This design was run with modified .lib files in place of the original ASAP7 PDK's. Gate delays, capacitances and power were changed (see the excerpt below), so these are not the results of the original ASAP7. The PDK's .lef, .gds and wire RC files are unchanged.

===== config.mk =====
export PLATFORM = asap7
export DESIGN_NAME = data_bus_arbiter
export DESIGN_NICKNAME = d
export VERILOG_FILES = /design/src/rtl/bus_pkg.sv /design/src/rtl/resp_tag_pipe.sv /design/src/rtl/data_bus_arbiter.sv
export SDC_FILE = /design/constraint.sdc
export NUM_CORES = 1
export LEC_CHECK = 0
export BC_NLDM_LIB_FILES = /design/modified/asap7sc7p5t_AO_RVT_FF_nldm_211120.lib /design/modified/asap7sc7p5t_INVBUF_RVT_FF_nldm_220122.lib /design/modified/asap7sc7p5t_OA_RVT_FF_nldm_211120.lib /design/modified/asap7sc7p5t_SIMPLE_RVT_FF_nldm_211120.lib /design/modified/asap7sc7p5t_SEQ_RVT_FF_nldm_220123.lib
export BUFFER_PORTS_ARGS = -buffer_cell BUFx2_ASAP7_75t_R
export CELL_PAD_IN_SITES_DETAIL_PLACEMENT = 1
export CELL_PAD_IN_SITES_GLOBAL_PLACEMENT = 1
export CORE_UTILIZATION = 21
export CORNER = BC
export DETAILED_ROUTE_END_ITERATION = 10
export GPL_ROUTABILITY_DRIVEN = 0
export HOLD_SLACK_MARGIN = 8.0
export PLACE_DENSITY = 0.95
export SYNTH_ARGS = -nofsm -noshare
export SYNTH_HDL_FRONTEND = slang
export SYNTH_SLANG_ARGS = --single-unit
export TNS_END_PERCENT = 50

===== constraint.sdc =====
# times in ps, capacitances in fF
create_clock -name i_clk -period 330 [get_ports i_clk]
set_input_delay 0 -clock i_clk [delete_from_list [all_inputs] [get_ports i_clk]]
set_output_delay 0 -clock i_clk [all_outputs]
set_load 3 [all_outputs]

===== src/rtl/bus_pkg.sv =====
// Shared bus types for the memory data-port arbiter: width encodings,
// requester payload and read-response routing tag.
package bus_pkg;

    localparam int unsigned ADDR_W  = 32;
    localparam int unsigned DATA_W  = 32;
    localparam int unsigned WIDTH_W = 2;

    localparam logic [WIDTH_W-1:0] WIDTH_BYTE = 2'd0;
    localparam logic [WIDTH_W-1:0] WIDTH_HALF = 2'd1;
    localparam logic [WIDTH_W-1:0] WIDTH_WORD = 2'd2;

    typedef struct packed {
        logic [ADDR_W-1:0]  addr;
        logic [DATA_W-1:0]  wdata;
        logic [WIDTH_W-1:0] width;
        logic               we;
        logic               zeroextend;
        logic               lock;
    } bus_req_t;

    typedef struct packed {
        logic valid;
        logic owner;
    } resp_tag_t;

endpackage


===== src/rtl/resp_tag_pipe.sv =====
// Latency-matched shift register carrying {valid, owner} for each issued read,
// so returning data can be steered to the requester that issued it.
module resp_tag_pipe
    import bus_pkg::*;
#(
    parameter int unsigned DEPTH = 1
) (
    input  logic      i_clk,
    input  logic      i_clr,
    input  resp_tag_t i_push,
    output resp_tag_t o_tag
);

    resp_tag_t stages [DEPTH];

    always_ff @(posedge i_clk) begin
        if (i_clr) begin
            for (int i = 0; i < int'(DEPTH); i++) begin
                stages[i] <= '0;
            end
        end else begin
            stages[0] <= i_push;
            for (int i = 1; i < int'(DEPTH); i++) begin
                stages[i] <= stages[i-1];
            end
        end
    end

    assign o_tag = stages[DEPTH-1];

endmodule


===== src/rtl/data_bus_arbiter.sv =====
// Two-requester arbiter for the memory_controller data port: combinational
// grant with fixed priority, starvation guard, bus lock and tagged read return.
module data_bus_arbiter
    import bus_pkg::*;
#(
    parameter int unsigned READ_LATENCY = 1,
    parameter int unsigned STARVE_LIMIT = 8
) (
    input  logic        i_clk,
    input  logic        i_rst,
    input  logic        i_m0_req,
    input  logic [31:0] i_m0_addr,
    input  logic [31:0] i_m0_wdata,
    input  logic [1:0]  i_m0_width,
    input  logic        i_m0_we,
    input  logic        i_m0_zeroextend,
    input  logic        i_m0_lock,
    output logic        o_m0_gnt,
    output logic        o_m0_rvalid,
    output logic [31:0] o_m0_rdata,
    input  logic        i_m1_req,
    input  logic [31:0] i_m1_addr,
    input  logic [31:0] i_m1_wdata,
    input  logic [1:0]  i_m1_width,
    input  logic        i_m1_we,
    input  logic        i_m1_zeroextend,
    input  logic        i_m1_lock,
    output logic        o_m1_gnt,
    output logic        o_m1_rvalid,
    output logic [31:0] o_m1_rdata,
    output logic [31:0] o_s_addr,
    output logic [31:0] o_s_wdata,
    output logic [1:0]  o_s_width,
    output logic        o_s_we,
    output logic        o_s_read_en,
    output logic        o_s_zeroextend,
    input  logic [31:0] i_s_rdata
);

    localparam int unsigned CNT_W = 8;
    localparam logic [CNT_W-1:0] STARVE_MAX = CNT_W'(STARVE_LIMIT);

    bus_req_t   m0, m1, sel;
    logic       any_gnt;
    logic       lock_valid, lock_valid_n;
    logic       lock_owner, lock_owner_n;
    logic [CNT_W-1:0] starve_cnt, starve_cnt_n;
    resp_tag_t  push_tag, tail_tag;

    assign m0 = '{addr: i_m0_addr, wdata: i_m0_wdata, width: i_m0_width,
                  we: i_m0_we, zeroextend: i_m0_zeroextend, lock: i_m0_lock};
    assign m1 = '{addr: i_m1_addr, wdata: i_m1_wdata, width: i_m1_width,
                  we: i_m1_we, zeroextend: i_m1_zeroextend, lock: i_m1_lock};

    // State register
    always_ff @(posedge i_clk) begin
        if (i_rst) begin
            lock_valid <= 1'b0;
            lock_owner <= 1'b0;
            starve_cnt <= '0;
        end else begin
            lock_valid <= lock_valid_n;
            lock_owner <= lock_owner_n;
            starve_cnt <= starve_cnt_n;
        end
    end

    // Grant selection and port mux; grants are held low through reset
    always_comb begin
        o_m0_gnt = 1'b0;
        o_m1_gnt = 1'b0;
        if (i_rst) begin
            o_m0_gnt = 1'b0;
        end else if (lock_valid) begin
            o_m0_gnt = i_m0_req & ~lock_owner;
            o_m1_gnt = i_m1_req &  lock_owner;
        end else if (i_m0_req && i_m1_req) begin
            o_m1_gnt = (starve_cnt == STARVE_MAX);
            o_m0_gnt = (starve_cnt != STARVE_MAX);
        end else begin
            o_m0_gnt = i_m0_req;
            o_m1_gnt = i_m1_req;
        end
        any_gnt        = o_m0_gnt | o_m1_gnt;
        sel            = o_m1_gnt ? m1 : m0;
        o_s_addr       = sel.addr;
        o_s_wdata      = sel.wdata;
        o_s_width      = sel.width;
        o_s_zeroextend = sel.zeroextend;
        o_s_we         = any_gnt &  sel.we;
        o_s_read_en    = any_gnt & ~sel.we;
    end

    // Next-state: lock tracking, starvation counter, response tag push
    always_comb begin
        lock_valid_n = lock_valid;
        lock_owner_n = lock_owner;
        starve_cnt_n = '0;
        push_tag     = '{valid: any_gnt & ~sel.we, owner: o_m1_gnt};
        if (lock_valid) begin
            if (lock_owner ? ~i_m1_lock : ~i_m0_lock) begin
                lock_valid_n = 1'b0;
            end
        end else if (any_gnt && sel.lock) begin
            lock_valid_n = 1'b1;
            lock_owner_n = o_m1_gnt;
        end
        if (i_m1_req && !o_m1_gnt) begin
            starve_cnt_n = (starve_cnt < STARVE_MAX) ? starve_cnt + CNT_W'(1) : starve_cnt;
        end
    end

    resp_tag_pipe #(.DEPTH(READ_LATENCY)) u_tag_pipe (
        .i_clk  (i_clk),
        .i_clr  (i_rst),
        .i_push (push_tag),
        .o_tag  (tail_tag)
    );

    assign o_m0_rvalid = tail_tag.valid & ~tail_tag.owner & ~i_rst;
    assign o_m1_rvalid = tail_tag.valid &  tail_tag.owner & ~i_rst;
    assign o_m0_rdata  = i_s_rdata;
    assign o_m1_rdata  = i_s_rdata;

endmodule


===== asap7_excerpts/config.mk =====
# Some lines of asap7/config.mk
# A value set with ?= is a default, which the design's own settings replace.
export DONT_USE_CELLS          = *x1p*_ASAP7* *xp*_ASAP7*
export DONT_USE_CELLS          += SDF* ICG*
export IO_PLACER_H             ?= M4
export IO_PLACER_V             ?= M5
export MIN_ROUTING_LAYER       ?= M2
export MIN_CLK_ROUTING_LAYER   ?= M4
export MAX_ROUTING_LAYER       ?= M7

===== asap7_excerpts/tech.lef =====
# Some lines of asap7/lef/asap7_tech_1x_201209.lef
LAYER M2
  TYPE ROUTING ;
  DIRECTION HORIZONTAL ;
  WIDTH 0.018 ;
  PITCH 0.045 0.036 ;
END M2
LAYER M3
  TYPE ROUTING ;
  DIRECTION VERTICAL ;
  PITCH 0.036 ;
  WIDTH 0.018 ;
END M3
LAYER M4
  TYPE ROUTING ;
  DIRECTION HORIZONTAL ;
  PITCH 0.048 ;
  WIDTH 0.024 ;
END M4
LAYER M5
  TYPE ROUTING ;
  DIRECTION VERTICAL ;
  PITCH 0.048 ;
  WIDTH 0.024 ;
END M5
LAYER M6
  TYPE ROUTING ;
  DIRECTION HORIZONTAL ;
  PITCH 0.064 ;
  WIDTH 0.032 ;
END M6
LAYER M7
  TYPE ROUTING ;
  DIRECTION VERTICAL ;
  PITCH 0.064 ;
  WIDTH 0.032 ;
  TYPE ROUTING ;
  DIRECTION VERTICAL ;
END M7
# Some lines of asap7/lef/asap7sc7p5t_28_R_1x_220121a.lef
SITE asap7sc7p5t
  CLASS CORE ;
  SIZE 0.054 BY 0.270 ;
END asap7sc7p5t

===== asap7_excerpts/setRC.tcl =====
# Some lines of asap7/setRC.tcl
# Resistance in kohm and capacitance in fF, per um of wire. Final timing uses extracted values instead.
set_layer_rc -layer M2 -resistance 4.62311E-02 -capacitance 1.84542E-01
set_layer_rc -layer M3 -resistance 3.63251E-02 -capacitance 1.53955E-01
set_layer_rc -layer M4 -resistance 2.03083E-02 -capacitance 1.89434E-01
set_layer_rc -layer M5 -resistance 1.93005E-02 -capacitance 1.71593E-01
set_layer_rc -layer M6 -resistance 1.18619E-02 -capacitance 1.76146E-01
set_layer_rc -layer M7 -resistance 1.25311E-02 -capacitance 1.47030E-01
set_wire_rc -signal -resistance 3.23151E-02 -capacitance 1.73323E-01
set_wire_rc -clock -resistance 5.13971E-02 -capacitance 1.44549E-01

===== asap7_excerpts/modified/cells.lib =====
/* Modified .lib (not the original ASAP7 values) */
/* Excerpt of the modified library that the flow read. Cells: for some kinds of gate, the type with
   the most total area after synthesis of the first run. Some cells of the worst setup path after
   layout of the first run are included. Some of that path's arcs have their delay table, with only
   the index points near the path's slews and loads. Where several tables fit an arc's edges, the
   slowest sets its delay; tables that set no delay on this path are left out. Further tables are
   examples, with their first few index points only. Units and nominal conditions, the same in each
   file, are given once. Everything else is left out. */
/* /design/modified/asap7sc7p5t_AO_RVT_FF_nldm_211120.lib (modified) */
library (asap7sc7p5t_AO_RVT_FF_nldm_211120) {
  delay_model : table_lookup;
  capacitive_load_unit (1,ff);
  leakage_power_unit : "1pW";
  time_unit : "1ps";
  voltage_unit : "1V";
  nom_voltage : 0.77;
  lu_table_template (delay_template_7x7_x1) {
    variable_1 : input_net_transition;
    variable_2 : total_output_net_capacitance;
  }
  power_lut_template (power_template_7x7_x1) {
    variable_1 : input_transition_time;
    variable_2 : total_output_net_capacitance;
  }
  cell (AO21x1_ASAP7_75t_R) {
    area : 0.08748;
    leakage_power () {
      value : 151.728;
    }
    pin (Y) {
      direction : output;
      function : "(A1 * A2) + (B)";
      max_capacitance : 46.08;
      timing () {
        related_pin : "B";
        timing_sense : positive_unate;
        timing_type : combinational;
        when : "(!A1 * A2)";
        cell_rise (delay_template_7x7_x1) {
          index_1 ("5, 10, 20");
          index_2 ("0.72, 1.44, 2.88");
          values ( \
            "7.75725, 9.35828, 12.2967", \
            "8.87385, 10.4538, 13.4015", \
            "10.465, 12.0776, 15.0547" \
          );
        }
      }
      internal_power () {
        related_pin : "B";
        when : "(!A1 * !A2)";
        rise_power (power_template_7x7_x1) {
          index_1 ("5, 10, 20");
          index_2 ("0.72, 1.44");
          values ( \
            "0.102142, 0.106947", \
            "0.0972372, 0.101191", \
            "0.0943656, 0.0979498" \
          );
        }
      }
    }
    pin (A1) {
      direction : input;
      capacitance : 0.589008;
    }
    pin (A2) {
      direction : input;
      capacitance : 0.602464;
    }
    pin (B) {
      direction : input;
      capacitance : 0.60274;
    }
  }
}
/* /design/modified/asap7sc7p5t_INVBUF_RVT_FF_nldm_220122.lib (modified) */
library (asap7sc7p5t_INVBUF_RVT_FF_nldm_211120) {
  lu_table_template (delay_template_7x7_x1) {
    variable_1 : input_net_transition;
    variable_2 : total_output_net_capacitance;
  }
  power_lut_template (power_template_7x7_x1) {
    variable_1 : input_transition_time;
    variable_2 : total_output_net_capacitance;
  }
  cell (BUFx2_ASAP7_75t_R) {
    area : 0.0729;
    leakage_power () {
      value : 106.114;
    }
    pin (Y) {
      direction : output;
      function : "A";
      max_capacitance : 92.16;
      internal_power () {
        related_pin : "A";
        rise_power (power_template_7x7_x1) {
          index_1 ("5, 10, 20");
          index_2 ("1.44, 2.88");
          values ( \
            "0.274875, 0.287419", \
            "0.266647, 0.27757", \
            "0.259661, 0.267292" \
          );
        }
      }
    }
    pin (A) {
      direction : input;
      capacitance : 0.640517;
    }
  }
  cell (BUFx6f_ASAP7_75t_R) {
    area : 0.1458;
    pin (Y) {
      direction : output;
      function : "A";
      max_capacitance : 184.32;
      timing () {
        related_pin : "A";
        timing_sense : positive_unate;
        timing_type : combinational;
        cell_rise (delay_template_7x7_x1) {
          index_1 ("80, 160, 320");
          index_2 ("23.04, 46.08, 92.16");
          values ( \
            "23.5621, 30.821, 45.4383", \
            "27.7395, 35.077, 49.6047", \
            "32.7658, 40.1201, 54.4573" \
          );
        }
      }
    }
    pin (A) {
      direction : input;
      capacitance : 1.47981;
    }
  }
  cell (INVx1_ASAP7_75t_R) {
    area : 0.04374;
    leakage_power () {
      value : 60.34;
    }
    pin (Y) {
      direction : output;
      function : "!A";
      max_capacitance : 46.08;
    }
    pin (A) {
      direction : input;
      capacitance : 0.676879;
    }
  }
  cell (INVx2_ASAP7_75t_R) {
    area : 0.05832;
    pin (Y) {
      direction : output;
      function : "!A";
      max_capacitance : 92.16;
      timing () {
        related_pin : "A";
        timing_sense : negative_unate;
        timing_type : combinational;
        cell_rise (delay_template_7x7_x1) {
          index_1 ("20, 40");
          index_2 ("23.04, 46.08");
          values ( \
            "26.9817, 48.1184", \
            "31.9933, 53.1611" \
          );
        }
      }
    }
    pin (A) {
      direction : input;
      capacitance : 1.30725;
    }
  }
}
/* /design/modified/asap7sc7p5t_OA_RVT_FF_nldm_211120.lib (modified) */
library (asap7sc7p5t_OA_RVT_FF_nldm_211120) {
  lu_table_template (delay_template_7x7_x1) {
    variable_1 : input_net_transition;
    variable_2 : total_output_net_capacitance;
  }
  cell (OA211x2_ASAP7_75t_R) {
    area : 0.11664;
    leakage_power () {
      value : 186.779;
    }
    pin (Y) {
      direction : output;
      function : "(A1 * B * C) + (A2 * B * C)";
      max_capacitance : 92.16;
    }
    pin (A1) {
      direction : input;
      capacitance : 0.714339;
    }
    pin (A2) {
      direction : input;
      capacitance : 0.752953;
    }
    pin (B) {
      direction : input;
      capacitance : 0.576862;
    }
    pin (C) {
      direction : input;
      capacitance : 0.590385;
    }
  }
  cell (OAI21x1_ASAP7_75t_R) {
    area : 0.11664;
    pin (Y) {
      direction : output;
      function : "(!A1 * !A2) + (!B)";
      max_capacitance : 46.08;
      timing () {
        related_pin : "A1";
        timing_sense : negative_unate;
        timing_type : combinational;
        cell_fall (delay_template_7x7_x1) {
          index_1 ("10, 20, 40");
          index_2 ("1.44, 2.88, 5.76");
          values ( \
            "9.51584, 13.0188, 19.7735", \
            "11.0074, 14.9997, 21.9881", \
            "13.2395, 17.9203, 25.9846" \
          );
        }
      }
    }
    pin (A1) {
      direction : input;
      capacitance : 1.63576;
    }
    pin (A2) {
      direction : input;
      capacitance : 1.42417;
    }
    pin (B) {
      direction : input;
      capacitance : 1.82013;
    }
  }
}
/* /design/modified/asap7sc7p5t_SIMPLE_RVT_FF_nldm_211120.lib (modified) */
library (asap7sc7p5t_SIMPLE_RVT_FF_nldm_250407) {
  lu_table_template (delay_template_7x7) {
    variable_1 : input_net_transition;
    variable_2 : total_output_net_capacitance;
  }
  power_lut_template (power_template_7x7) {
    variable_1 : input_transition_time;
    variable_2 : total_output_net_capacitance;
  }
  cell (AND2x2_ASAP7_75t_R) {
    area : 0.08748;
    cell_leakage_power : 142.568;
    leakage_power () {
      value : 142.568;
    }
    pin (Y) {
      direction : output;
      function : "(A * B)";
      max_capacitance : 92.16;
      internal_power () {
        related_pin : "B";
        rise_power (power_template_7x7) {
          index_1 ("5, 10, 20");
          index_2 ("1.44, 2.88");
          values ( \
            "0.589023, 0.608693", \
            "0.580117, 0.59731", \
            "0.568908, 0.579543" \
          );
        }
      }
    }
    pin (A) {
      direction : input;
      capacitance : 0.650356;
    }
    pin (B) {
      direction : input;
      capacitance : 0.663563;
    }
  }
  cell (AND5x2_ASAP7_75t_R) {
    area : 0.2916;
    pin (Y) {
      direction : output;
      function : "(A * B * C * D * E)";
      max_capacitance : 368.64;
      timing () {
        related_pin : "E";
        timing_sense : positive_unate;
        timing_type : combinational;
        cell_rise (delay_template_7x7) {
          index_1 ("10, 20");
          index_2 ("5.76, 11.52");
          values ( \
            "39.655, 49.4724", \
            "40.9861, 50.8032" \
          );
        }
      }
    }
    pin (A) {
      direction : input;
      capacitance : 1.24962;
    }
    pin (B) {
      direction : input;
      capacitance : 1.19439;
    }
    pin (C) {
      direction : input;
      capacitance : 1.23095;
    }
    pin (D) {
      direction : input;
      capacitance : 1.19265;
    }
    pin (E) {
      direction : input;
      capacitance : 1.17918;
    }
  }
  cell (NAND2x1_ASAP7_75t_R) {
    area : 0.08748;
    cell_leakage_power : 69.3717;
    leakage_power () {
      value : 69.3717;
    }
    pin (Y) {
      direction : output;
      function : "(!A) + (!B)";
      max_capacitance : 46.08;
      timing () {
        related_pin : "A";
        timing_sense : negative_unate;
        timing_type : combinational;
        cell_rise (delay_template_7x7) {
          index_1 ("5, 10, 20");
          index_2 ("0.72, 1.44");
          values ( \
            "5.9713, 7.51304", \
            "7.23336, 8.78431", \
            "9.46661, 11.312" \
          );
        }
      }
    }
    pin (A) {
      direction : input;
      capacitance : 1.0574;
    }
    pin (B) {
      direction : input;
      capacitance : 1.05894;
    }
  }
  cell (NOR2x1_ASAP7_75t_R) {
    area : 0.08748;
    cell_leakage_power : 89.4522;
    leakage_power () {
      value : 89.4522;
    }
    pin (Y) {
      direction : output;
      function : "(!A * !B)";
      max_capacitance : 46.08;
      timing () {
        related_pin : "A";
        timing_sense : negative_unate;
        timing_type : combinational;
        cell_rise (delay_template_7x7) {
          index_1 ("5, 10, 20");
          index_2 ("0.72, 1.44");
          values ( \
            "7.41358, 9.47765", \
            "8.74522, 10.8752", \
            "10.4608, 13.0003" \
          );
        }
      }
    }
    pin (A) {
      direction : input;
      capacitance : 0.969602;
    }
    pin (B) {
      direction : input;
      capacitance : 0.982729;
    }
  }
  cell (OR3x1_ASAP7_75t_R) {
    area : 0.08748;
    cell_leakage_power : 94.6487;
    leakage_power () {
      value : 94.6487;
    }
    pin (Y) {
      direction : output;
      function : "(A) + (B) + (C)";
      max_capacitance : 46.08;
      timing () {
        related_pin : "A";
        timing_sense : positive_unate;
        timing_type : combinational;
        cell_rise (delay_template_7x7) {
          index_1 ("5, 10, 20");
          index_2 ("0.72, 1.44");
          values ( \
            "6.49059, 7.84297", \
            "7.40493, 8.75901", \
            "8.65384, 10.0274" \
          );
        }
      }
    }
    pin (A) {
      direction : input;
      capacitance : 0.692917;
    }
    pin (B) {
      direction : input;
      capacitance : 0.649978;
    }
    pin (C) {
      direction : input;
      capacitance : 0.685044;
    }
  }
  cell (XNOR2x2_ASAP7_75t_R) {
    area : 0.16038;
    cell_leakage_power : 310.274;
    leakage_power () {
      value : 310.274;
    }
    pin (Y) {
      direction : output;
      function : "(A * B) + (!A * !B)";
      max_capacitance : 92.16;
      timing () {
        related_pin : "A";
        timing_sense : non_unate;
        timing_type : combinational;
        cell_rise (delay_template_7x7) {
          index_1 ("5, 10");
          index_2 ("1.44, 2.88, 5.76");
          values ( \
            "22.1868, 24.6129, 28.9686", \
            "23.423, 25.8549, 30.2063" \
          );
        }
      }
    }
    pin (A) {
      direction : input;
      capacitance : 1.21211;
    }
    pin (B) {
      direction : input;
      capacitance : 1.13606;
    }
  }
}
/* /design/modified/asap7sc7p5t_SEQ_RVT_FF_nldm_220123.lib (modified) */
library (asap7sc7p5t_SEQ_RVT_FF_nldm_220123) {
  lu_table_template (delay_template_7x7) {
    variable_1 : input_net_transition;
    variable_2 : total_output_net_capacitance;
  }
  cell (DFFHQNx1_ASAP7_75t_R) {
    area : 0.2916;
    leakage_power () {
      value : 274.27;
    }
    pin (QN) {
      direction : output;
      function : "IQN";
      max_capacitance : 46.08;
      timing () {
        related_pin : "CLK";
        timing_sense : non_unate;
        timing_type : rising_edge;
        cell_rise (delay_template_7x7) {
          index_1 ("5, 10, 20");
          index_2 ("1.44, 2.88, 5.76");
          values ( \
            "43.3909, 49.7635, 60.4299", \
            "45.1846, 51.5645, 62.2549", \
            "48.2332, 54.6047, 65.2729" \
          );
        }
      }
    }
    pin (CLK) {
      direction : input;
      capacitance : 0.579431;
    }
    pin (D) {
      direction : input;
      capacitance : 0.689698;
    }
    ff (IQN,IQNN) {
      clocked_on : "CLK";
      next_state : "!D";
    }
  }
}

Results with the modified .lib:
; Yosys cells after proc, flatten, opt, wreduce, memory -nomap -nowiden
; Memory sizes are Yosys's and may differ from the RTL's.
; Cells that the tools add are included.
[totals]
ff_bits = 10
latch_bits = 0
ram_bits = 2
rom_bits = 0
inputBits = 174
out_inout_bits = 137
wordCells = 48
n_memories = 1
[classes]
n_addsub = 1
multipliers = 0
div = 0
magnitude_cmp = 1
eq_ne = 2
n_shift = 0
n_mux = 16
bitwise = 17
reduce_logical = 7
[memory_table]
columns = name, depth, word_bits, rd, rd_ports_with_merged_regs, write_ports, line
row1 = u_tag_pipe.stages, 1, 2, 1, 0, 1, resp_tag_pipe.sv:14  ; resp_tag_t stages [DEPTH];
[op_table]
columns = cell, n
row1 = $mux 69, 1
row2 = $mux 1, 14
row3 = $add 8x1->8 const B, 1
row4 = $and 1x1->1, 8
row5 = $eq 8x4->1 const B, 1
row6 = $lt 8x4->1 const B, 1
row7 = $ne 8x4->1 const B, 1
row8 = $not 1->1, 8
row9 = $reduce_or 2->1, 2
row10 = $logic_and 1x1->1, 3
row11 = $mux 2, 1
row12 = $reduce_and 2->1, 1
row13 = $logic_not 1->1, 1
row14 = $or 1x1->1, 1

; Depth between registers and ports, before layout
; Gate-level depths: netlist of the first run.
[depth]
ltp_word = 8
mapped_depth = 8
depth_no_buf = 6

; Modules after synthesis
; Synthesis of the first run repeated with hierarchy kept, for this count alone.
[hier_totals]
cells_unflattened = 282
hier_area_um2 = 26.419
[modules_own_cells]
columns = mod, instances, cells_per_inst, area_per_inst_um2, seq_area_each_um2
row1 = data_bus_arbiter, 1, 275, 25.384, 2.916
row2 = resp_tag_pipe, 1, 7, 1.035, 0.583

; Worst setup path before layout of the first run
; No wires, ideal clock.
[synth_timing]
path_kind = reg-to-reg
from = reg starve_cnt[6]
to = mem u_tag_pipe.stages[0][1] (netlist name)
setup_ps = 13.0
t_arrival_ps = 188.2
t_required_ps = 317.0
setup_slack_ps = 128.8
path_stages_with_launch = 8
path_buffers = 1
period_less_slack_ps = 201.2
cell_sequence = DFFHQNx1 AND4x1 AND5x2 OAI21x1 INVx2 BUFx6f NAND2x1 OA211x2
[synth_via]
elab_chain_cells = 8
elab_cells_between_ends = 13
classes_between = 2 x eq/ne / 8 x mux / 3 x bitwise
[synth_lines]
columns = element, line
row1 = start: declaration, data_bus_arbiter.sv:47  ; logic [CNT_W-1:0] starve_cnt, starve_cnt_n;
row2 = start signal: assignment, data_bus_arbiter.sv:64  ; starve_cnt <= starve_cnt_n;
row3 = $eq 8x4->1, data_bus_arbiter.sv:78  ; o_m1_gnt = (starve_cnt == STARVE_MAX);
row4 = $mux 1, data_bus_arbiter.sv:77  ; end else if (i_m0_req && i_m1_req) begin
row5 = $mux 1, data_bus_arbiter.sv:74  ; end else if (lock_valid) begin
row6 = $mux 1, data_bus_arbiter.sv:72  ; if (i_rst) begin
row7 = $mux 69, data_bus_arbiter.sv:85  ; sel = o_m1_gnt ? m1 : m0;
row8 = $not 1->1, data_bus_arbiter.sv:99  ; push_tag = '{valid: any_gnt & ~sel.we, owner: o_m1_gnt};
row9 = $and 1x1->1 *, data_bus_arbiter.sv:99
row10 = $mux 2 (no source line) *, --
row11 = end: declaration, resp_tag_pipe.sv:14
; Every way passes the cells marked *; elsewhere a longest branch is shown, timed or not.

; Worst setup path after layout of the first run
[layout_timing]
from = reg starve_cnt[7]
to = out o_s_wdata[6]
[layout_via]
elab_chain_cells = 5
[layout_lines]
columns = element, line
row1 = $eq 8x4->1, data_bus_arbiter.sv:78
row2 = $mux 1, data_bus_arbiter.sv:77
row3 = $mux 1, data_bus_arbiter.sv:74
row4 = $mux 1, data_bus_arbiter.sv:72
row5 = $mux 69, data_bus_arbiter.sv:85
row6 = end: declaration, data_bus_arbiter.sv:32  ; output logic [31:0] o_s_wdata,
; Every way passes these cells.

; Use of the excerpt's cells after synthesis of the first run
[synth_cells_by_type]
columns = cell_type, n, area_um2
row1 = AO21x1, 70, 6.124
row2 = AND2x2, 69, 6.036
row3 = BUFx2, 73, 5.322
row4 = DFFHQNx1, 12, 3.499
row5 = NOR2x1, 8, 0.700
row6 = OA211x2, 4, 0.467
row7 = NAND2x1, 5, 0.437
row8 = INVx1, 9, 0.394
row9 = XNOR2x2, 2, 0.321
row10 = AND5x2, 1, 0.292
row11 = OR3x1, 3, 0.262
row12 = BUFx6f, 1, 0.146
row13 = OAI21x1, 1, 0.117
row14 = INVx2, 1, 0.058
row15 = types not in the excerpt (10), 21, 2.260
row16 = total, 280, 26.434

; Slew, load and delay along the final worst setup path of the first run
; Loads are pin plus wire capacitance. Wire resistance can move a delay away from a plain table lookup.
[layout_path_start]
path_kind = reg-to-output
launch_clk_at_ps = 25.4
[layout_path_arcs]
columns = cell_type, pins, edges, input_wire_delay_ps, in_slew_ps, fanout, load_fF, cell_delay_ps, out_arrival_ps
row1 = DFFHQNx1, CLK -> QN, rise -> rise, 0.0, 9.4, 3, 2.92, 51.3, 76.7
row2 = AND4x1, C -> Y, rise -> rise, 0.3, 30.9, 1, 1.32, 29.2, 106.2
row3 = AND5x2, E -> Y, rise -> rise, 0.1, 15.4, 3, 4.16, 37.4, 143.7
row4 = OAI21x1, A1 -> Y, rise -> fall, 0.6, 22.6, 2, 2.45, 14.1, 158.4
row5 = INVx2, A -> Y, fall -> rise, 0.2, 20.2, 42, 35.12, 29.1, 187.7
row6 = BUFx6f, A -> Y, rise -> rise, 16.6, 95.8, 33, 26.56, 19.5, 223.8
row7 = AND2x2, B -> Y, rise -> rise, 15.8, 53.2, 1, 0.65, 24.1, 263.7
row8 = AO21x1, B -> Y, rise -> rise, 0.0, 7.9, 1, 1.33, 9.7, 273.4
row9 = BUFx2, A -> Y, rise -> rise, 0.2, 10.8, 1, 3.75, 12.2, 285.9
[layout_capture]
t_arrival_ps = 286.9
t_required_ps = 330.0
setup_slack_ps = 43.1

Results with the modified .lib:
==> results of run 1 <==
cell usage in the layout (no fill, tap or decap), drive strengths merged:
cell type / n
OA21: 2
NAND2: 5
XOR2: 1
OAI21: 1
XNOR2: 2
NOR2: 8
DFFHQN: 12
OA211: 4
AND5: 2
OR3: 3
OA22: 1
INV: 10
AND4: 1
AO21: 70
BUF: 263
NAND3: 1
AND3: 2
AND2: 69
AO32: 1
AOI21: 4
area by class of cell:
type / instances / area, µm²
multi-input cells: 177 / 16.4
flip-flops and latches: 12 / 3.50
inverters: 10 / 0.452
fillers: 858 / 81.6
repair buffers: 259 / 19.0
well taps: 82 / 2.39
clock buffers: 4 / 0.423
power by group:
part / leakage [nW] / internal (mW) / switching (mW)
clock network: 0.385 / 0.0355 / 0.0209
registers: 3.58 / 0.0458 / 0.00208
logic: 33.8 / 0.106 / 0.0939
total: 37.7 / 0.188 / 0.117
layer usage:
metal	GRT usage, %	up-vias	wire, µm
M4	4.36	205	159
M1	-	1216	-
M5	5.86	0	171
M6	0	0	0
M7	0	-	0
M3	14.8	352	494
M2	14.6	1531	381
critical path: cells and delay by family (launching register included):
family,cells,cell delay (ps)
compound gates,2,24
simple gates,3,91
buf+inv,3,61
flops,1,51
worst paths after layout:
path                                  end  slack, ps           from  cells after the start
setup reg to reg  u_tag_pipe.stages[0][1]        103  starve_cnt[7]                      6
setup / recovery             o_s_wdata[6]         43  starve_cnt[7]                      8
hold / removal    u_tag_pipe.stages[0][1]          9        i_m0_we                      3
hold reg to reg             starve_cnt[3]         44  starve_cnt[3]                      1
state kept, by name, summed over array words and instances, names as in the netlist:
| name | flops |
|---|---|
| lock_valid | 1 |
| lock_owner | 1 |
| starve_cnt | 8 |
| u_tag_pipe.stages | 2 |
per-stage QoR:
stage	hold WS (ps)	setup slack, ps	std cells
final	8.51	43.1	544
after CTS	8.40	61.3	544
after floorplan	-7.70	129	280
after global placement	0.0894	90.6	497
after detailed placement	0.0894	91.2	497
after global routing	8.81	39.9	544
cells by family after synthesis:
family | after synthesis
flip-flops | 12
AO/OA/AOI/OAI | 83
XOR/XNOR | 3
buffers and inverters | 91
AND/OR/NAND/NOR | 91
repair_timing:
action / CTS / global route
endpoints found under the hold margin: 75 / 0
hold buffers: 43 / 0
resized for setup: 0 / 0
==> run summary, run 1 <==
STATUS
------------------------------------------------------------------------------------------
Status                                                                        finished, final reports clean

SYNTHESIS
------------------------------------------------------------------------------------------
Library cells used by synthesis                                                         24
Number of warnings reported in the yosys synthesis log                                   1
Most used standard cells in the synthesized netlist                           BUFx2 (73), AO21x1 (70), AND2x2 (69)
Cells after synthesis                                                                  280
Dominant combinational cell family by area after synthesis                    simple AND/OR/NAND/NOR gates
Share of synthesized cell area in full adder, half adder and majority cells             0%
Top FF cell, synth                                                                DFFHQNx1
Xor and xnor area share after synthesis                                              1.82%
Area share of the leading cell type in the synthesized netlist                       23.2%
Total of flip-flops plus latches after synthesis                                        12
Post-synth net total                                                                   454
Synth area leader                                                                   AO21x1
Post-synthesis share of cell area spent on and, or, nand and nor gates               31.3%
Share of synthesized registers carrying an async set or reset                           0%
Sequential element share of the synthesized area                                     13.2%
Most common cell in the netlist                                                      BUFx2
Synth Cell Area                                                                   26.4 µm²
Most area-consuming cells after synthesis                                     AO21x1 (23%), AND2x2 (23%), BUFx2 (20%)
Mean post-synth cell area                                                       0.0944 µm²
Compound-gate portion of the synthesized area                                        28.9%

GLOBAL ROUTING
------------------------------------------------------------------------------------------
First-pass GRT wire length                                                         1800 µm
Vias in the first global route                                                        3503
Maximum number of pins on one net before global-route repair                            70
Remaining global-route overflow                                                          0
GRT Util Overall                                                                     7.96%

CLOCK TREE
------------------------------------------------------------------------------------------
Clock root cell                                                                      BUFx4
Sink count of the clock tree                                                            12
Maximum count of clock buffers along a single path                                       2
H-tree levels                                                                            1
Clock transition at the registers of the reported paths                               9 ps
Inserted Clock Buffers                                                                   3
TritonCTS clock tree                                                                 built
Number of buffers inserted by post-CTS setup repair                                      0
Clock network latency to the later pin of the worst-skew pair                        25 ps

MIN PATH
------------------------------------------------------------------------------------------
Classification of the worst-slack hold path                                   input pin to register

FLOW RUN
------------------------------------------------------------------------------------------
Maximum Capacitance Violations                                                           0

FLOORPLANNING
------------------------------------------------------------------------------------------
Chip height                                                                        13.2 µm
Area of the die                                                                    175 µm²
Core area                                                                          124 µm²
Number of standard-cell rows in the floorplan                                           41
Count of pins on the block boundary                                                    311
Starting Density                                                                     21.4%
Chip width                                                                         13.2 µm

ROUTE
------------------------------------------------------------------------------------------
Number of remaining DRC errors                                                           0
WL final                                                                           1210 µm
Via count                                                                             3304
Pre-antenna DRT Iters                                                                    3
Mean routed wirelength per cell                                                    2.22 µm
Vias per cell                                                                         6.07
DRC violation total after the first TritonRoute iteration                               46
Remaining antenna violation count after routing                                          0

SETUP PATH
------------------------------------------------------------------------------------------
Endpoint required time on the critical path                                         330 ps
CP Max Fanout                                                                           42
Worst Setup End Kind                                                          primary output
Setup crit start kind                                                             register
CP cell instances                                                             AND4x1 > AND5x2 > OAI21x1 > INVx2 > BUFx6f > AND2x2 > AO21x1 > BUFx2
Highest-delay cell along the critical path                                        DFFHQNx1
Critical Path AT                                                                    287 ps
Delay contributed by the slowest stage of the critical path                          51 ps
Start-to-end type of the worst setup path                                     register to primary output

TIMING
------------------------------------------------------------------------------------------
Final Critical Period                                                               287 ps
Slew Limit Fails                                                                         0
Fmax                                                                              3490 MHz
Final TNS setup                                                                       0 ps
Final number of setup-violating endpoints                                                0
Least-Margin Pin Slew                                                               195 ps
Count of final hold-check violations                                                     0
Relative slew slack                                                                  39.2%
Unrepaired setup endpoints after global routing                                         no
Period utilization                                                                   86.9%
Skew final                                                                        0.887 ps

LAYOUT
------------------------------------------------------------------------------------------
Layout Nets                                                                            637
Final Util                                                                           34.1%
Cell area after layout                                                            42.1 µm²
Antenna diodes                                                                           0
Fraction of layout instances using a drive strength above 1                          74.5%
Post-synthesis to final-layout area growth                                           59.4%

POWER
------------------------------------------------------------------------------------------
IR Drop Worst-Case VDD                                                             2.02 mV
Leakage                                                                            37.7 nW
P per Cell Area                                                                7230 nW/µm²
Power consumption                                                                 0.305 mW

PLACEMENT
------------------------------------------------------------------------------------------
Post-Place Cell Area                                                              38.6 µm²
Quantity of I/O buffers inserted on ports                                              214
HPWL after detailed placement                                                       927 µm

(Power assumes the default switching activity.)
==> run 2, diff against run 1 <==
--- a/config.mk
+++ b/config.mk
@@ -17,5 +17,7 @@
 export PLACE_DENSITY = 0.95
 export SYNTH_ARGS = -nofsm -noshare
 export SYNTH_HDL_FRONTEND = slang
+export SYNTH_HIERARCHICAL = 1
+export SYNTH_MINIMUM_KEEP_SIZE = 0
 export SYNTH_SLANG_ARGS = --single-unit
 export TNS_END_PERCENT = 50
Results with the modified .lib:
==> run 2 against run 1 <==
Effect of this change:
- via count decreased by 3.2%
- critical path depth decreased by 1
- combinational power about the same
- sequential power about the same
- global-route usage decreased by 0.37 points
- sequential share of layout area about the same
- non-clock buffer count decreased by 2
- die area about the same
- final area decreased by 0.24%
- largest power group unchanged
- highest routed layer unchanged
==> run summary, run 2 <==
SETUP PATH
------------------------------------------------------------------------------
Gate family responsible for the most delay along the worst path   simple AND/OR/NAND/NOR gates   unchanged
Source of the worst register-to-register timing path              starve_cnt[6]   was starve_cnt[7]
Start-to-end type of the worst setup path                         register to primary output   unchanged
Endpoint required time on the critical path                             330 ps   about the same
Worst Setup End Kind                                              primary output   unchanged
Setup crit start kind                                                 register   unchanged
Critical Path AT                                                        307 ps   was 287 ps
Start point of the critical path                                  starve_cnt[6]   was starve_cnt[7]
CP Max Fanout                                                               69   was 42
Delay contributed by the slowest stage of the critical path              49 ps   was 51 ps
CP cell instances                                                 AND4x1 > AND5x2 > OAI21x1 > BUFx3 > AND2x2 > OA22x2 > BUFx2   was AND4x1 > AND5x2 > OAI21x1 > INVx2 > BUFx6f > AND2x2 > AO21x1 > BUFx2
Highest-delay cell along the critical path                            DFFHQNx1   unchanged
Critical path buffer and inverter count                                      2   was 3

TIMING
------------------------------------------------------------------------------
Skew final                                                             1.14 ps   was 0.887 ps
Final number of setup-violating endpoints                                    0   unchanged
Unrepaired setup endpoints after global routing                             no   unchanged
Period utilization                                                       93.2%   was 86.9%
Count of final hold-check violations                                         0   unchanged
Slew Limit Fails                                                             0   unchanged
Least-Margin Pin Slew                                                   167 ps   was 195 ps
Fmax                                                                  3250 MHz   was 3490 MHz
Relative slew slack                                                      47.8%   was 39.2%
Final TNS setup                                                           0 ps   unchanged
Worst path setup slack after routing                                   22.6 ps   was 43.1 ps
Final Critical Period                                                   307 ps   was 287 ps
Worst hold-check slack                                                 10.2 ps   was 8.51 ps

CLOCK TREE
------------------------------------------------------------------------------
Post-CTS resize count                                                        0   unchanged
Clock network latency to the later pin of the worst-skew pair            25 ps   about the same
Inserted Clock Buffers                                                       3   unchanged
Maximum count of clock buffers along a single path                           2   unchanged
Clock root cell                                                          BUFx4   unchanged
Clock transition at the registers of the reported paths                   9 ps   about the same
Number of buffers inserted by post-CTS setup repair                          0   unchanged
H-tree levels                                                                1   unchanged
TritonCTS clock tree                                                     built   unchanged
Hold-fix buffers at CTS                                                     41   was 43
Sink count of the clock tree                                                12   unchanged

LAYOUT
------------------------------------------------------------------------------
Largest registers                                                 starve_cnt (8), u_tag_pipe/stages (2)   was starve_cnt (8), u_tag_pipe.stages (2)
Footprint of the flip-flops and latches                               3.50 µm²   unchanged
Most common library cell in the layout ignoring fill and taps            BUFx2   unchanged
Combined area of the multi-input logic cells                          16.3 µm²   was 16.4 µm²
Number of flip-flops under the largest register name                         8   unchanged
Commonest non-fill, non-tap cells in the layout                   BUFx2 (255), AND2x2 (71), AO21x1 (69)   was BUFx2 (257), AO21x1 (70), AND2x2 (69)
Antenna diodes                                                               0   unchanged
Layout Nets                                                                638   was 637
Final-layout fill cell count                                               839   was 858
Post-layout instance count excluding filler cells                          545   was 544
Post-synthesis to final-layout area growth                               59.1%   was 59.4%
Largest register by flop count                                      starve_cnt   unchanged
Fraction of layout instances using a drive strength above 1              74.9%   was 74.5%

PLACEMENT
------------------------------------------------------------------------------
Quantity of I/O buffers inserted on ports                                  214   unchanged
Placed Cells incl. Taps                                                    500   was 497
DP Worst Slack                                                         85.2 ps   was 91.2 ps
HPWL after detailed placement                                           886 µm   was 927 µm

POWER
------------------------------------------------------------------------------
Sw power                                                              0.116 mW   was 0.117 mW
Combinational group share of total power                                 65.8%   about the same
Internal power                                                        0.188 mW   about the same
Clock group share of total power                                         18.5%   about the same
Leakage                                                                38.1 nW   was 37.7 nW
IR Drop Worst-Case VDD                                                 2.46 mV   was 2.02 mV
P per Cell Area                                                    7230 nW/µm²   about the same
Switching part of the total                                              38.1%   was 38.4%
Share of total power in sequential cells                                 15.7%   about the same

ROUTE
------------------------------------------------------------------------------
Top sig layer                                                               M5   unchanged
WL final                                                               1150 µm   was 1210 µm
Remaining antenna violation count after routing                              0   unchanged
DR WL M4                                                                130 µm   was 159 µm
Mean routed wirelength per cell                                        2.11 µm   was 2.22 µm
M2 Wirelength                                                           384 µm   was 381 µm
Via count                                                                 3199   was 3304
M3 WL post-DR                                                           500 µm   was 494 µm
Pre-antenna DRT Iters                                                        2   was 3
Vias per cell                                                             5.87   was 6.07
DRC violation total after the first TritonRoute iteration                   31   was 46
Number of remaining DRC errors                                               0   unchanged

FLOORPLANNING
------------------------------------------------------------------------------
Count of pins on the block boundary                                        311   unchanged
Number of standard-cell rows in the floorplan                               41   unchanged
Core area                                                              124 µm²   unchanged
Chip width                                                             13.2 µm   about the same
Starting Density                                                         21.4%   about the same
Area of the die                                                        175 µm²   about the same
Chip height                                                            13.2 µm   about the same

GLOBAL ROUTING
------------------------------------------------------------------------------
First-pass GRT wire length                                             1740 µm   was 1800 µm
Vias in the first global route                                            3447   was 3503
Maximum number of pins on one net before global-route repair                70   unchanged
Remaining global-route overflow                                              0   unchanged
GRT Util Overall                                                         7.59%   was 7.96%

SYNTHESIS
------------------------------------------------------------------------------
Library cells used by synthesis                                             24   unchanged
Post-synth net total                                                       456   was 454
Cells after synthesis                                                      282   was 280
Most common cell in the netlist                                          BUFx2   unchanged
Number of warnings reported in the yosys synthesis log                      33   was 1
Sequential element share of the synthesized area                         13.2%   about the same
Mean post-synth cell area                                           0.0937 µm²   was 0.0944 µm²
Total of flip-flops plus latches after synthesis                            12   unchanged
Synth Cell Area                                                       26.4 µm²   about the same
Area share of the leading cell type in the synthesized netlist           23.5%   was 23.2%
Most area-consuming cells after synthesis                         AND2x2 (24%), AO21x1 (23%), BUFx2 (20%)   was AO21x1 (23%), AND2x2 (23%), BUFx2 (20%)
Share of synthesized registers carrying an async set or reset               0%   unchanged
Most used standard cells in the synthesized netlist               BUFx2 (73), AND2x2 (71), AO21x1 (69)   was BUFx2 (73), AO21x1 (70), AND2x2 (69)
Synth area leader                                                       AND2x2   was AO21x1
Top FF cell, synth                                                    DFFHQNx1   unchanged

MIN PATH
------------------------------------------------------------------------------
Start point of the worst hold path                                    i_m1_req   was i_m0_we
Classification of the worst-slack hold path                       input pin to register   unchanged

FLOW RUN
------------------------------------------------------------------------------
Maximum Capacitance Violations                                               0   unchanged

STATUS
------------------------------------------------------------------------------
Status                                                            finished, final reports clean   unchanged

run 2: layout make-up:
cell class | instances | share of cell area, %
Tap cell | 82 | 5.69
Sequential cell | 12 | 8.32
Inverter | 13 | 1.46
Multi-Input combinational cell | 177 | 38.9
Timing Repair Buffer | 257 | 44.6
Clock buffer | 4 | 1.01
run 2: power groups by stage:
stage	Sequential (mW)	Clock [mW]	Combinational, mW
after floorplan	0.0478	0	0.120
after global placement	0.0489	0	0.168
after detailed placement	0.0490	0	0.170
after CTS	0.0479	0.0565	0.200
after global routing	0.0479	0.0586	0.207
final	0.0478	0.0562	0.200
run 2: cell families (layout without fill, tap and decap cells):
kind of cell | after synthesis | after routing | share of synthesized area, %
flip-flops | 12 | 12 | 13.2
XOR/XNOR | 2 | 2 | 1.21
AND/OR/NAND/NOR | 96 | 96 | 33.1
AO/OA/AOI/OAI | 79 | 79 | 27.6
buffers and inverters | 93 | 274 | 24.9
run 2: tightest hold or removal path, cell delays in order:
cell and delay (ps):
BUFx2 7, BUFx2 10, INVx1 4, OR3x1 15
NOR2x1 11
run 2: worst paths after layout:
path	to	slack (ps)	cells past startpoint
max	o_s_we	23	7
min	starve_cnt[5]	10	5
max reg2reg	u_tag_pipe/stages[0][1]	38	8
min reg2reg	starve_cnt[7]	45	1
run 2: per-layer routing:
metal	GRT usage (%)	up-vias
M1	-	1212
M2	14.3	1469
M3	15.1	351
M4	3.30	167
M5	4.76	0
M6	0	0
M7	0	-
run 2: per-stage QoR:
step / cell area (µm²) / total power [mW] / util (%)
4_1_cts: 42.0 / 0.305 / 34.0
3_5_place_dp: 38.6 / 0.219 / 31.2
2_1_floorplan: 26.4 / 0.168 / -
3_3_place_gp: 38.6 / 0.217 / 31.2
5_1_grt: 42.0 / 0.313 / 34.0
6_report: 42.0 / 0.304 / 34.0
==> run 3, diff against run 2 <==
--- a/config.mk
+++ b/config.mk
@@ -12,8 +12,8 @@
 export CORE_UTILIZATION = 21
 export CORNER = BC
 export DETAILED_ROUTE_END_ITERATION = 10
-export GPL_ROUTABILITY_DRIVEN = 0
 export HOLD_SLACK_MARGIN = 8.0
+export MAX_ROUTING_LAYER = M5
 export PLACE_DENSITY = 0.95
 export SYNTH_ARGS = -nofsm -noshare
 export SYNTH_HDL_FRONTEND = slang
Results with the modified .lib:
==> run 3 against run 2 <==
Effect of this change:
- register-to-register slack gained 47 ps
- hold slack hardly changed
- sequential power about the same
- worst setup slack improved by 44 ps
- highest routed layer unchanged
- largest cell class unchanged
- first-iteration DRC count down 58%
==> run summary, run 3 (same netlist as run 2, synthesis figures left out) <==
CLOCK TREE
------------------------------------------------------------------------------
TritonCTS clock tree                                                     built   unchanged
Sink count of the clock tree                                                12   unchanged
H-tree levels                                                                1   unchanged
Clock transition at the registers of the reported paths                  10 ps   was 9 ps
Maximum count of clock buffers along a single path                           2   unchanged
Number of buffers inserted by post-CTS setup repair                          0   unchanged
Clock network latency to the later pin of the worst-skew pair            26 ps   was 25 ps
Inserted Clock Buffers                                                       3   unchanged
Clock root cell                                                          BUFx4   unchanged

TIMING
------------------------------------------------------------------------------
Final TNS setup                                                           0 ps   unchanged
Period utilization                                                       79.8%   was 93.2%
Count of final hold-check violations                                         0   unchanged
Unrepaired setup endpoints after global routing                             no   unchanged
Slew Limit Fails                                                             0   unchanged
Relative slew slack                                                      64.5%   was 47.8%
Worst path setup slack after routing                                   66.7 ps   was 22.6 ps
Fmax                                                                  3800 MHz   was 3250 MHz
Least-Margin Pin Slew                                                   114 ps   was 167 ps
Final Critical Period                                                   263 ps   was 307 ps
Skew final                                                             1.20 ps   was 1.14 ps
Final number of setup-violating endpoints                                    0   unchanged

SETUP PATH
------------------------------------------------------------------------------
Start-to-end type of the worst setup path                         register to primary output   unchanged
Worst Setup End Kind                                              primary output   unchanged
Delay contributed by the slowest stage of the critical path              48 ps   was 49 ps
CP cell instances                                                 AND4x1 > AND5x2 > OAI21x1 > INVx2 > BUFx3 > AND2x2 > AO21x1 > BUFx2   was AND4x1 > AND5x2 > OAI21x1 > BUFx3 > AND2x2 > OA22x2 > BUFx2
Endpoint required time on the critical path                             330 ps   about the same
CP Max Fanout                                                               50   was 69
Gate family responsible for the most delay along the worst path   simple AND/OR/NAND/NOR gates   unchanged
Critical Path AT                                                        263 ps   was 307 ps
Critical path buffer and inverter count                                      3   was 2
Highest-delay cell along the critical path                            DFFHQNx1   unchanged
Setup crit start kind                                                 register   unchanged

FLOORPLANNING
------------------------------------------------------------------------------
Chip width                                                             13.2 µm   unchanged
Starting Density                                                         21.4%   unchanged
Chip height                                                            13.2 µm   unchanged
Number of standard-cell rows in the floorplan                               41   unchanged
Core area                                                              124 µm²   unchanged
Count of pins on the block boundary                                        311   unchanged
Area of the die                                                        175 µm²   unchanged

PLACEMENT
------------------------------------------------------------------------------
HPWL after detailed placement                                           878 µm   was 886 µm
Quantity of I/O buffers inserted on ports                                  214   unchanged
Post-Place Cell Area                                                  38.6 µm²   unchanged
DP Worst Slack                                                         83.9 ps   was 85.2 ps
Routability congestion estimate from global placement                    0.592

POWER
------------------------------------------------------------------------------
Leakage                                                                38.2 nW   was 38.1 nW
Combinational group share of total power                                 65.6%   was 65.8%
Sw power                                                              0.117 mW   was 0.116 mW
Switching part of the total                                              38.4%   was 38.1%
Share of total power in sequential cells                                 15.6%   was 15.7%
Clock group share of total power                                         18.8%   was 18.5%
P per Cell Area                                                    7260 nW/µm²   was 7230 nW/µm²
Internal power                                                        0.188 mW   about the same
IR Drop Worst-Case VDD                                                 2.13 mV   was 2.46 mV

LAYOUT
------------------------------------------------------------------------------
Largest register by flop count                                      starve_cnt   unchanged
Post-synthesis to final-layout area growth                               59.4%   was 59.1%
Layout Nets                                                                639   was 638
Cell area after layout                                                42.1 µm²   was 42.0 µm²
Largest registers                                                 starve_cnt (8), u_tag_pipe/stages (2)   unchanged
Most common library cell in the layout ignoring fill and taps            BUFx2   unchanged
Commonest non-fill, non-tap cells in the layout                   BUFx2 (256), AND2x2 (71), AO21x1 (69)   was BUFx2 (255), AND2x2 (71), AO21x1 (69)
Number of flip-flops under the largest register name                         8   unchanged
Final-layout fill cell count                                               855   was 839
Fraction of layout instances using a drive strength above 1              75.0%   was 74.9%
Antenna diodes                                                               0   unchanged

GLOBAL ROUTING
------------------------------------------------------------------------------
Remaining global-route overflow                                              0   unchanged
Vias in the first global route                                            3475   was 3447
Maximum number of pins on one net before global-route repair                70   unchanged
First-pass GRT wire length                                             1770 µm   was 1740 µm
GRT Util Overall                                                         9.98%   was 7.59%

ROUTE
------------------------------------------------------------------------------
Number of remaining DRC errors                                               0   unchanged
DRC violation total after the first TritonRoute iteration                   13   was 31
Vias per cell                                                             5.87   about the same
WL final                                                               1170 µm   was 1150 µm
Via count                                                                 3203   was 3199
Remaining antenna violation count after routing                              0   unchanged
Pre-antenna DRT Iters                                                        3   was 2
Mean routed wirelength per cell                                        2.14 µm   was 2.11 µm

STATUS
------------------------------------------------------------------------------
Status                                                            finished, final reports clean   unchanged

MIN PATH
------------------------------------------------------------------------------
Classification of the worst-slack hold path                       input pin to register   unchanged

FLOW RUN
------------------------------------------------------------------------------
Maximum Capacitance Violations                                               0   unchanged

[run 3: changes by cell type in the layout (fill, tap and decap cells not counted), sizes merged]
cell | previous run | this run
BUF | 261 | 262
[run 3: path summary, 6_finish.rpt]
path	slack [ps]	from	endpoint	cells past startpoint
setup / recovery	67	starve_cnt[7]	o_s_addr[25]	8
hold / removal	10	i_m1_req	starve_cnt[4]	5
setup reg to reg	85	starve_cnt[7]	u_tag_pipe/stages[0][1]	8
hold reg to reg	44	starve_cnt[4]	starve_cnt[4]	1
[run 3: timing repair]
| item | 4_1_cts | 5_1_grt |
|---|---|---|
| hold buffers | 42 | 0 |
| endpoints found under the setup margin | 0 | 0 |
| gates resized for setup | 0 | 0 |
| hold endpoints to repair | 76 | 0 |
[run 3: cell type report]
type / instances / area (µm²) / area share, %
Timing Repair Buffer: 258 / 18.8 / 44.7
Sequential cell: 12 / 3.50 / 8.31
Multi-Input combinational cell: 177 / 16.3 / 38.8
Inverter: 13 / 0.612 / 1.45
Tap cell: 82 / 2.39 / 5.68
Clock buffer: 4 / 0.423 / 1.00
[run 3: worst reg2reg max path: cells and delay by family (launching register included)]
family | cells | stage delay (ps)
AO/OA/AOI/OAI | 2 | 24
AND/OR/NAND/NOR | 4 | 121
flip-flops | 1 | 48
buffers and inverters | 2 | 43
[run 3: power by group through the flow]
stage               sequential (mW)  combinational [mW]  clock (mW)
global placement             0.0489               0.168           0
floorplan                    0.0478               0.120           0
finish                       0.0478               0.200      0.0574
detailed placement           0.0489               0.170           0
CTS                          0.0478               0.201      0.0571
global route                 0.0479               0.208      0.0596
[run 3: layer usage]
| layer | wire length [µm] | track usage [%] |
|---|---|---|
| M6 | 0 | - |
| M7 | 0 | - |
| M3 | 509 | 15.2 |
| M5 | 130 | 4.64 |
| M2 | 393 | 14.7 |
| M4 | 132 | 3.21 |
[run 3: stage by stage]
stage	hold slack (ps)	util, %	cells	power (mW)
after global placement	0.103	31.2	500	0.217
final	10.3	34.0	546	0.306
after global routing	11.1	34.0	546	0.315
after floorplan	3.51	-	282	0.168
after CTS	9.15	34.0	546	0.306
after detailed placement	0.103	31.2	500	0.219
